File: config.mk
export PLATFORM = ihp-sg13g2
export DESIGN_NAME = ped_out_merge
export DESIGN_NICKNAME = d
export VERILOG_FILES = /design/src/rtl/ped_pkg.sv /design/src/rtl/ped_sync_fifo.sv /design/src/rtl/ped_out_merge.sv
export SDC_FILE = /design/constraint.sdc
export NUM_CORES = 2
export LEC_CHECK = 0
export BUFFER_PORTS_ARGS = -buffer_cell sg13g2_buf_4
export CAP_MARGIN = 10
export CORE_MARGIN = 20
export CORE_UTILIZATION = 37
export DETAILED_ROUTE_END_ITERATION = 6
export RECOVER_POWER = 50
export SYNTH_ARGS = -nofsm -noshare
export SYNTH_HDL_FRONTEND = slang
export SYNTH_SLANG_ARGS = --single-unit
File: constraint.sdc
create_clock -name i_clk -period 5.8 [get_ports i_clk]
set_input_delay 0.58 -clock i_clk [delete_from_list [all_inputs] [get_ports i_clk]]
set_output_delay 0.58 -clock i_clk [all_outputs]
set_load 0.02 [all_outputs]
File: src/rtl/ped_pkg.sv
// Shared definitions for the ped64 output merge: field width, record tags,
// FSM encoding and the output record layout.
package ped_pkg;
  localparam int FIELD_SIZE = 253;
  localparam int CNT_W      = 8;

  localparam logic TAG_LEAF = 1'b0;
  localparam logic TAG_RES  = 1'b1;

  typedef enum logic [1:0] {
    ST_IDLE = 2'd0,
    ST_LEAF = 2'd1,
    ST_RES  = 2'd2
  } state_t;

  typedef struct packed {
    logic                  tag;
    logic                  eop;
    logic [CNT_W-1:0]      cnt;
    logic [FIELD_SIZE-1:0] data;
  } rec_t;
endpackage

File: src/rtl/ped_sync_fifo.sv
// Flop-based synchronous FIFO; head is presented from the storage array so a
// pop and the consumer's register load happen on the same edge.
module ped_sync_fifo #(
  parameter int WIDTH = 254,
  parameter int DEPTH = 8
) (
  input  logic             i_clk,
  input  logic             i_rst,
  input  logic             i_push,
  input  logic [WIDTH-1:0] i_din,
  input  logic             i_pop,
  output logic [WIDTH-1:0] o_dout,
  output logic             o_full,
  output logic             o_empty
);
  localparam int AW = $clog2(DEPTH);
  localparam logic [AW:0] FULL_CNT = (AW+1)'(DEPTH);

  logic [WIDTH-1:0] mem [DEPTH];
  logic [AW-1:0]    wr_ptr;
  logic [AW-1:0]    rd_ptr;
  logic [AW:0]      count;
  logic             push_ok;
  logic             pop_ok;

  assign o_full  = (count == FULL_CNT);
  assign o_empty = (count == '0);
  assign push_ok = i_push && !o_full;
  assign pop_ok  = i_pop && !o_empty;
  assign o_dout  = mem[rd_ptr];

  always_ff @(posedge i_clk or posedge i_rst) begin
    if (i_rst) begin
      wr_ptr <= '0;
      rd_ptr <= '0;
      count  <= '0;
    end else begin
      if (push_ok) wr_ptr <= wr_ptr + 1'b1;
      if (pop_ok)  rd_ptr <= rd_ptr + 1'b1;
      case ({push_ok, pop_ok})
        2'b10:   count <= count + 1'b1;
        2'b01:   count <= count - 1'b1;
        default: ;
      endcase
    end
  end

  always_ff @(posedge i_clk) begin
    if (push_ok) mem[wr_ptr] <= i_din;
  end
endmodule

File: src/rtl/ped_out_merge.sv
// Merges the ped64 leaf and result streams into one framed record stream:
// every leaf of a job in order, then the job's result tagged end-of-packet.
module ped_out_merge
  import ped_pkg::*;
#(
  parameter int FIELD_SIZE = ped_pkg::FIELD_SIZE,
  parameter int LVS_DEPTH  = 8,
  parameter int MAX_LVS    = 64,
  parameter int CNT_W      = ped_pkg::CNT_W
) (
  input  logic                  i_clk,
  input  logic                  i_rst,
  input  logic                  i_lvs_vld,
  input  logic [FIELD_SIZE-1:0] i_lvs,
  input  logic                  i_lvs_last,
  output logic                  o_lvs_rdy,
  input  logic                  i_res_vld,
  input  logic [FIELD_SIZE-1:0] i_res,
  output logic                  o_res_rdy,
  output logic                  o_vld,
  output logic [FIELD_SIZE-1:0] o_data,
  output logic                  o_tag,
  output logic [CNT_W-1:0]      o_cnt,
  output logic                  o_eop,
  input  logic                  i_rdy,
  output logic                  o_busy,
  output logic                  o_err
);
  localparam int FIFO_W = FIELD_SIZE + 1;
  localparam logic [CNT_W-1:0] CNT_MAX = '1;

  state_t                state_q;
  state_t                state_d;
  logic                  lvs_en_q;
  logic                  fifo_full;
  logic                  fifo_empty;
  logic                  fifo_push;
  logic [FIFO_W-1:0]     head;
  logic                  head_last;
  logic [FIELD_SIZE-1:0] head_data;
  logic                  load_ok;
  logic                  ld_leaf;
  logic                  ld_res;
  logic                  res_rdy;
  logic [CNT_W-1:0]      leaf_idx;
  logic [CNT_W-1:0]      lvs_cnt_q;
  logic                  err_q;
  logic                  vld_p1;
  rec_t                  rec_p1;

  function automatic logic [CNT_W-1:0] sat_inc(input logic [CNT_W-1:0] v);
    return (v == CNT_MAX) ? v : v + 1'b1;
  endfunction

  // Leaf input stage: buffer {last, data} so ped64 runs ahead of the consumer
  assign o_lvs_rdy = lvs_en_q && !fifo_full;
  assign fifo_push = i_lvs_vld && o_lvs_rdy;
  assign {head_last, head_data} = head;

  ped_sync_fifo #(
    .WIDTH (FIFO_W),
    .DEPTH (LVS_DEPTH)
  ) u_lvs_fifo (
    .i_clk   (i_clk),
    .i_rst   (i_rst),
    .i_push  (fifo_push),
    .i_din   ({i_lvs_last, i_lvs}),
    .i_pop   (ld_leaf),
    .o_dout  (head),
    .o_full  (fifo_full),
    .o_empty (fifo_empty)
  );

  assign load_ok = !vld_p1 || i_rdy;

  always_ff @(posedge i_clk or posedge i_rst) begin
    if (i_rst) state_q <= ST_IDLE;
    else       state_q <= state_d;
  end

  always_comb begin
    state_d = state_q;
    case (state_q)
      ST_IDLE, ST_LEAF: begin
        if (ld_leaf) state_d = head_last ? ST_RES : ST_LEAF;
      end
      ST_RES: begin
        if (ld_res) state_d = ST_IDLE;
      end
      default: state_d = ST_IDLE;
    endcase
  end

  always_comb begin
    ld_leaf  = 1'b0;
    res_rdy  = 1'b0;
    leaf_idx = lvs_cnt_q;
    case (state_q)
      ST_IDLE: begin
        ld_leaf  = !fifo_empty && load_ok;
        leaf_idx = '0;
      end
      ST_LEAF: ld_leaf = !fifo_empty && load_ok;
      ST_RES:  res_rdy = load_ok;
      default: ;
    endcase
  end

  assign ld_res    = res_rdy && i_res_vld;
  assign o_res_rdy = res_rdy;
  assign o_busy    = (state_q != ST_IDLE) || !fifo_empty;

  // Output record stage: unload and reload may share one edge
  always_ff @(posedge i_clk or posedge i_rst) begin
    if (i_rst) begin
      lvs_en_q  <= 1'b0;
      vld_p1    <= 1'b0;
      rec_p1    <= '0;
      lvs_cnt_q <= '0;
      err_q     <= 1'b0;
    end else begin
      lvs_en_q <= 1'b1;
      if (ld_leaf) begin
        vld_p1    <= 1'b1;
        rec_p1    <= '{tag: TAG_LEAF, eop: 1'b0, cnt: leaf_idx, data: head_data};
        lvs_cnt_q <= sat_inc(leaf_idx);
        if (int'(leaf_idx) >= MAX_LVS) err_q <= 1'b1;
      end else if (ld_res) begin
        vld_p1 <= 1'b1;
        rec_p1 <= '{tag: TAG_RES, eop: 1'b1, cnt: lvs_cnt_q, data: i_res};
      end else if (i_rdy) begin
        vld_p1 <= 1'b0;
      end
    end
  end

  assign o_vld  = vld_p1;
  assign o_data = rec_p1.data;
  assign o_tag  = rec_p1.tag;
  assign o_cnt  = rec_p1.cnt;
  assign o_eop  = rec_p1.eop;
  assign o_err  = err_q;
endmodule

==> impl_metrics.tcl <==
set metrics [dict create \
    drv_fanout 5 \
    hold_buffers 0 \
    hp-start "o_err" \
    worst-setup-path-type "flip-flop to flip-flop" \
    max_stage_delay_ns 0.49 \
    leakagePower_uw 20.2 \
    required_ns 6.16 \
    taps 0 \
    pwr-share-clk_pct 21.5 \
    tritoncts "built" \
    synth.most_common_cell "mux2_1" \
    metal4WireLength_um 2570 \
    grt_pass1_vias 66300 \
    period_share_pct 51.4 \
    crit_start "u_lvs_fifo.rd_ptr[0]" \
    synth_common_cells "mux2_1 (2,794), dfrbpq_1 (2,317), mux4_1 (508), buf_1 (296), buf_8 (198)" \
    power_frac_comb_pct 27.0 \
    globalplace.congestion 0.520 \
    ctsHtreeMaxLevel 6 \
    power.internal_uw 53500 \
    synth_top_area_cell "dfrbpq_1" \
    p_sw_share_pct 21.7 \
    syn_area_per_cell_um2 30.2 \
    cts.sinks 2317 \
    synth_top_cell_area_share_pct 57.9 \
    numPortBuffers 779 \
    drt_iter0_drc 1914 \
    ir_drop_uv 3550 \
    yosysUniqueCellTypes 35 \
    cp_max_fo 8 \
    min_to "o_err" \
    clk_pin_slew_ns 0.03 \
    endpoint_kind "flip-flop" \
    cts_resized 0 \
    status "finished, violations left" \
    die_h_um 768 \
    areaGrowthSynthToFinish_pct 18.3 \
    path_buf_inv 5 \
    path_cells "buf_2, buf_1, buf_1, buf_1, buf_1, mux4_1, mux2_1, mux2_1" \
    post_drt_wl_per_cell_um 39.2 \
    fin_cells 9680 \
    grt_antenna_before_repair 13 \
    wl_metal2_um 201000 \
    row_count 191 \
    tightestPinTransition_ns 1.05 \
    hold_violations 0 \
    initial_utilization_pct 37.3 \
    hold_ws_ns 0.282 \
    max_freq_ghz 0.335 \
    setup-violations-final 0 \
    die_w_um 768 \
    yosysWarnings 1 \
    arrival_ns 3.35 \
    wl_metal3_um 176000 \
    root_buffer "buf_16" \
    grt_pass1_wl_um 553000 \
    routed_via_density 5.96 \
    clock_latency_ns 0.50 \
    ys_seq_area_share_pct 57.9 \
    crit_slowest_cell "dfrbpq_1" \
    dieArea_um2 590000 \
    power_density_nw_per_um2 294 \
    min_delay_path_depth 2 \
    grt_max_degree 17 \
    fin_worst_skew_ns 0.0222 \
    cts_setup_buffers 0 \
    p_sw_uw 14800 \
    gr-total-overflow 0 \
    cap_violations 0 \
    vias 57700 \
    rsz0062_at_grt "no" \
    hp-class "flip-flop to flip-flop" \
    syn-cell-area_um2 196000 \
    power.share.sequential_pct 51.5 \
    rrSetupSlack_ns 2.82 \
    cpLargestDelayFamily "buffers and inverters" \
    cts_made_buffers 359 \
    reg2reg_to "o_data[221]" \
    synth_seq_cells 2317 \
    ios 780 \
    firstDrtPassIters 5 \
    synth_ff_type "dfrbpq_1" \
    clockBufferDepth 4 \
    fin_crit_ns 2.98 \
    fin_util_pct 44.1 \
    rr_startpoint "u_lvs_fifo.rd_ptr[0]" \
    core_area_um2 525000 \
    max_slew_margin_pct 58.2 \
    drive_gt1_share_pct 9.46 \
    dp_cells 9283 \
    hpwl_um 291000 \
    totalNegativeSetupSlack_ns 0 \
    r2r_cells 8 \
    violations "fanout limit" \
    critPathLaunchType "flip-flop" \
    drv_slew 0 \
    power_uw 68300 \
    routed_wl_um 380000 \
    ys_top_cells_by_area "dfrbpq_1 (58%), mux2_1 (26%), mux4_1 (9.9%), buf_8 (2.4%), buf_1 (1.1%)" \
    finalNetCount 10200 \
    synthCells 6500 \
    fillers 28800 \
    cpMostUsedCell "buf_1" \
    drc_errors 0 \
    grt_use_total_pct 8.03 \
    postRouteAntennaNets 0 \
]
-- kinds of logic after synthesis --
kind of cell              after synthesis  synth area share, %
other                                   1              0.00370
muxes                                3302                 35.7
DFF                                  2317                 57.9
AOI/OAI and AO/OA                      42                0.209
and+or+nand+nor                        79                0.383
xor gates and xnor gates                7               0.0518
buffers and inverters                 752                 5.72
-- routing by layer --
layer	up-vias	track usage, %	part of all wire [%]
Metal1	30600	-	-
Metal2	26800	18.8	53
Metal3	313	13.7	46
Metal4	14	0.0708	0.68
Metal5	-	0	0.023
-- power by group through the flow --
stage / registers (uW) / logic (uW) / clock network, uW
3_3_place_gp: 35100 / 19000 / 0
6_report: 35100 / 18400 / 14700
2_1_floorplan: 34700 / 14500 / 0
4_1_cts: 35300 / 19300 / 14800
5_1_grt: 35800 / 19900 / 15400
3_5_place_dp: 35400 / 19100 / 0
-- how the worst max path moves through the flow --
stage,to,cells after the start,slack (ns)
2_1_floorplan,lvs_cnt_q[0],1,0.20
3_3_place_gp,u_lvs_fifo.mem[4][172],9,2.60
3_5_place_dp,u_lvs_fifo.mem[4][172],9,2.54
4_1_cts,o_data[221],8,2.69
5_1_grt,u_lvs_fifo.mem[5][96],8,2.42
6_report,o_data[221],8,2.82
-- area by class of cell --
cell class              count  area (um^2)  share of cell area (%)
clock buffers             389        17600                    7.61
inverters                  17         92.5                  0.0399
diodes                      6         32.7                  0.0141
tie cells                2033        14800                    6.36
clock inverters             2         12.7                 0.00548
flip-flops and latches   2317       114000                    49.0
repair buffers           1486        14500                    6.27
multi-input cells        3430        71300                    30.7
-- sequential cells by signal, summed over array words and instances (netlist names) --
signal             cells
o_vld                  1
u_lvs_fifo.rd_ptr      3
o_tag                  1
state_q                2
o_data               253
u_lvs_fifo.mem      2032
lvs_cnt_q              8
o_cnt                  8
u_lvs_fifo.count       4
lvs_en_q               1
o_err                  1
u_lvs_fifo.wr_ptr      3
-- per-stage QoR --
step	setup slack, ns	instance area (um^2)
CTS	2.69	234000
detailed placement	2.54	216000
floorplan	0.203	211000
global placement	2.60	216000
global route	2.42	232000
finish	2.82	232000
-- cell usage in the layout (no fill, tap or decap), types with 5 or more instances in the layout --
master        n
mux2_1     2794
dfrbpq_1   2317
tiehi      2033
buf_1       961
buf_4       510
mux4_1      508
buf_16      389
o21ai_1      23
nand3_1      19
inv_1        18
nand2_1      16
a21oi_1      12
buf_2        12
nor2_1        8
antennanp     6
nor3_1        6
xnor2_1       6
nand4_1       6
nor2b_1       5
nor4_1        5
a22oi_1       5
-- worst min-delay path, cell delays in order (launching register included) --
cell      delay (ns)
dfrbpq_1        0.17
inv_1           0.03
o21ai_1         0.04
No activity file was read; power rests on OpenSTA's default activity.
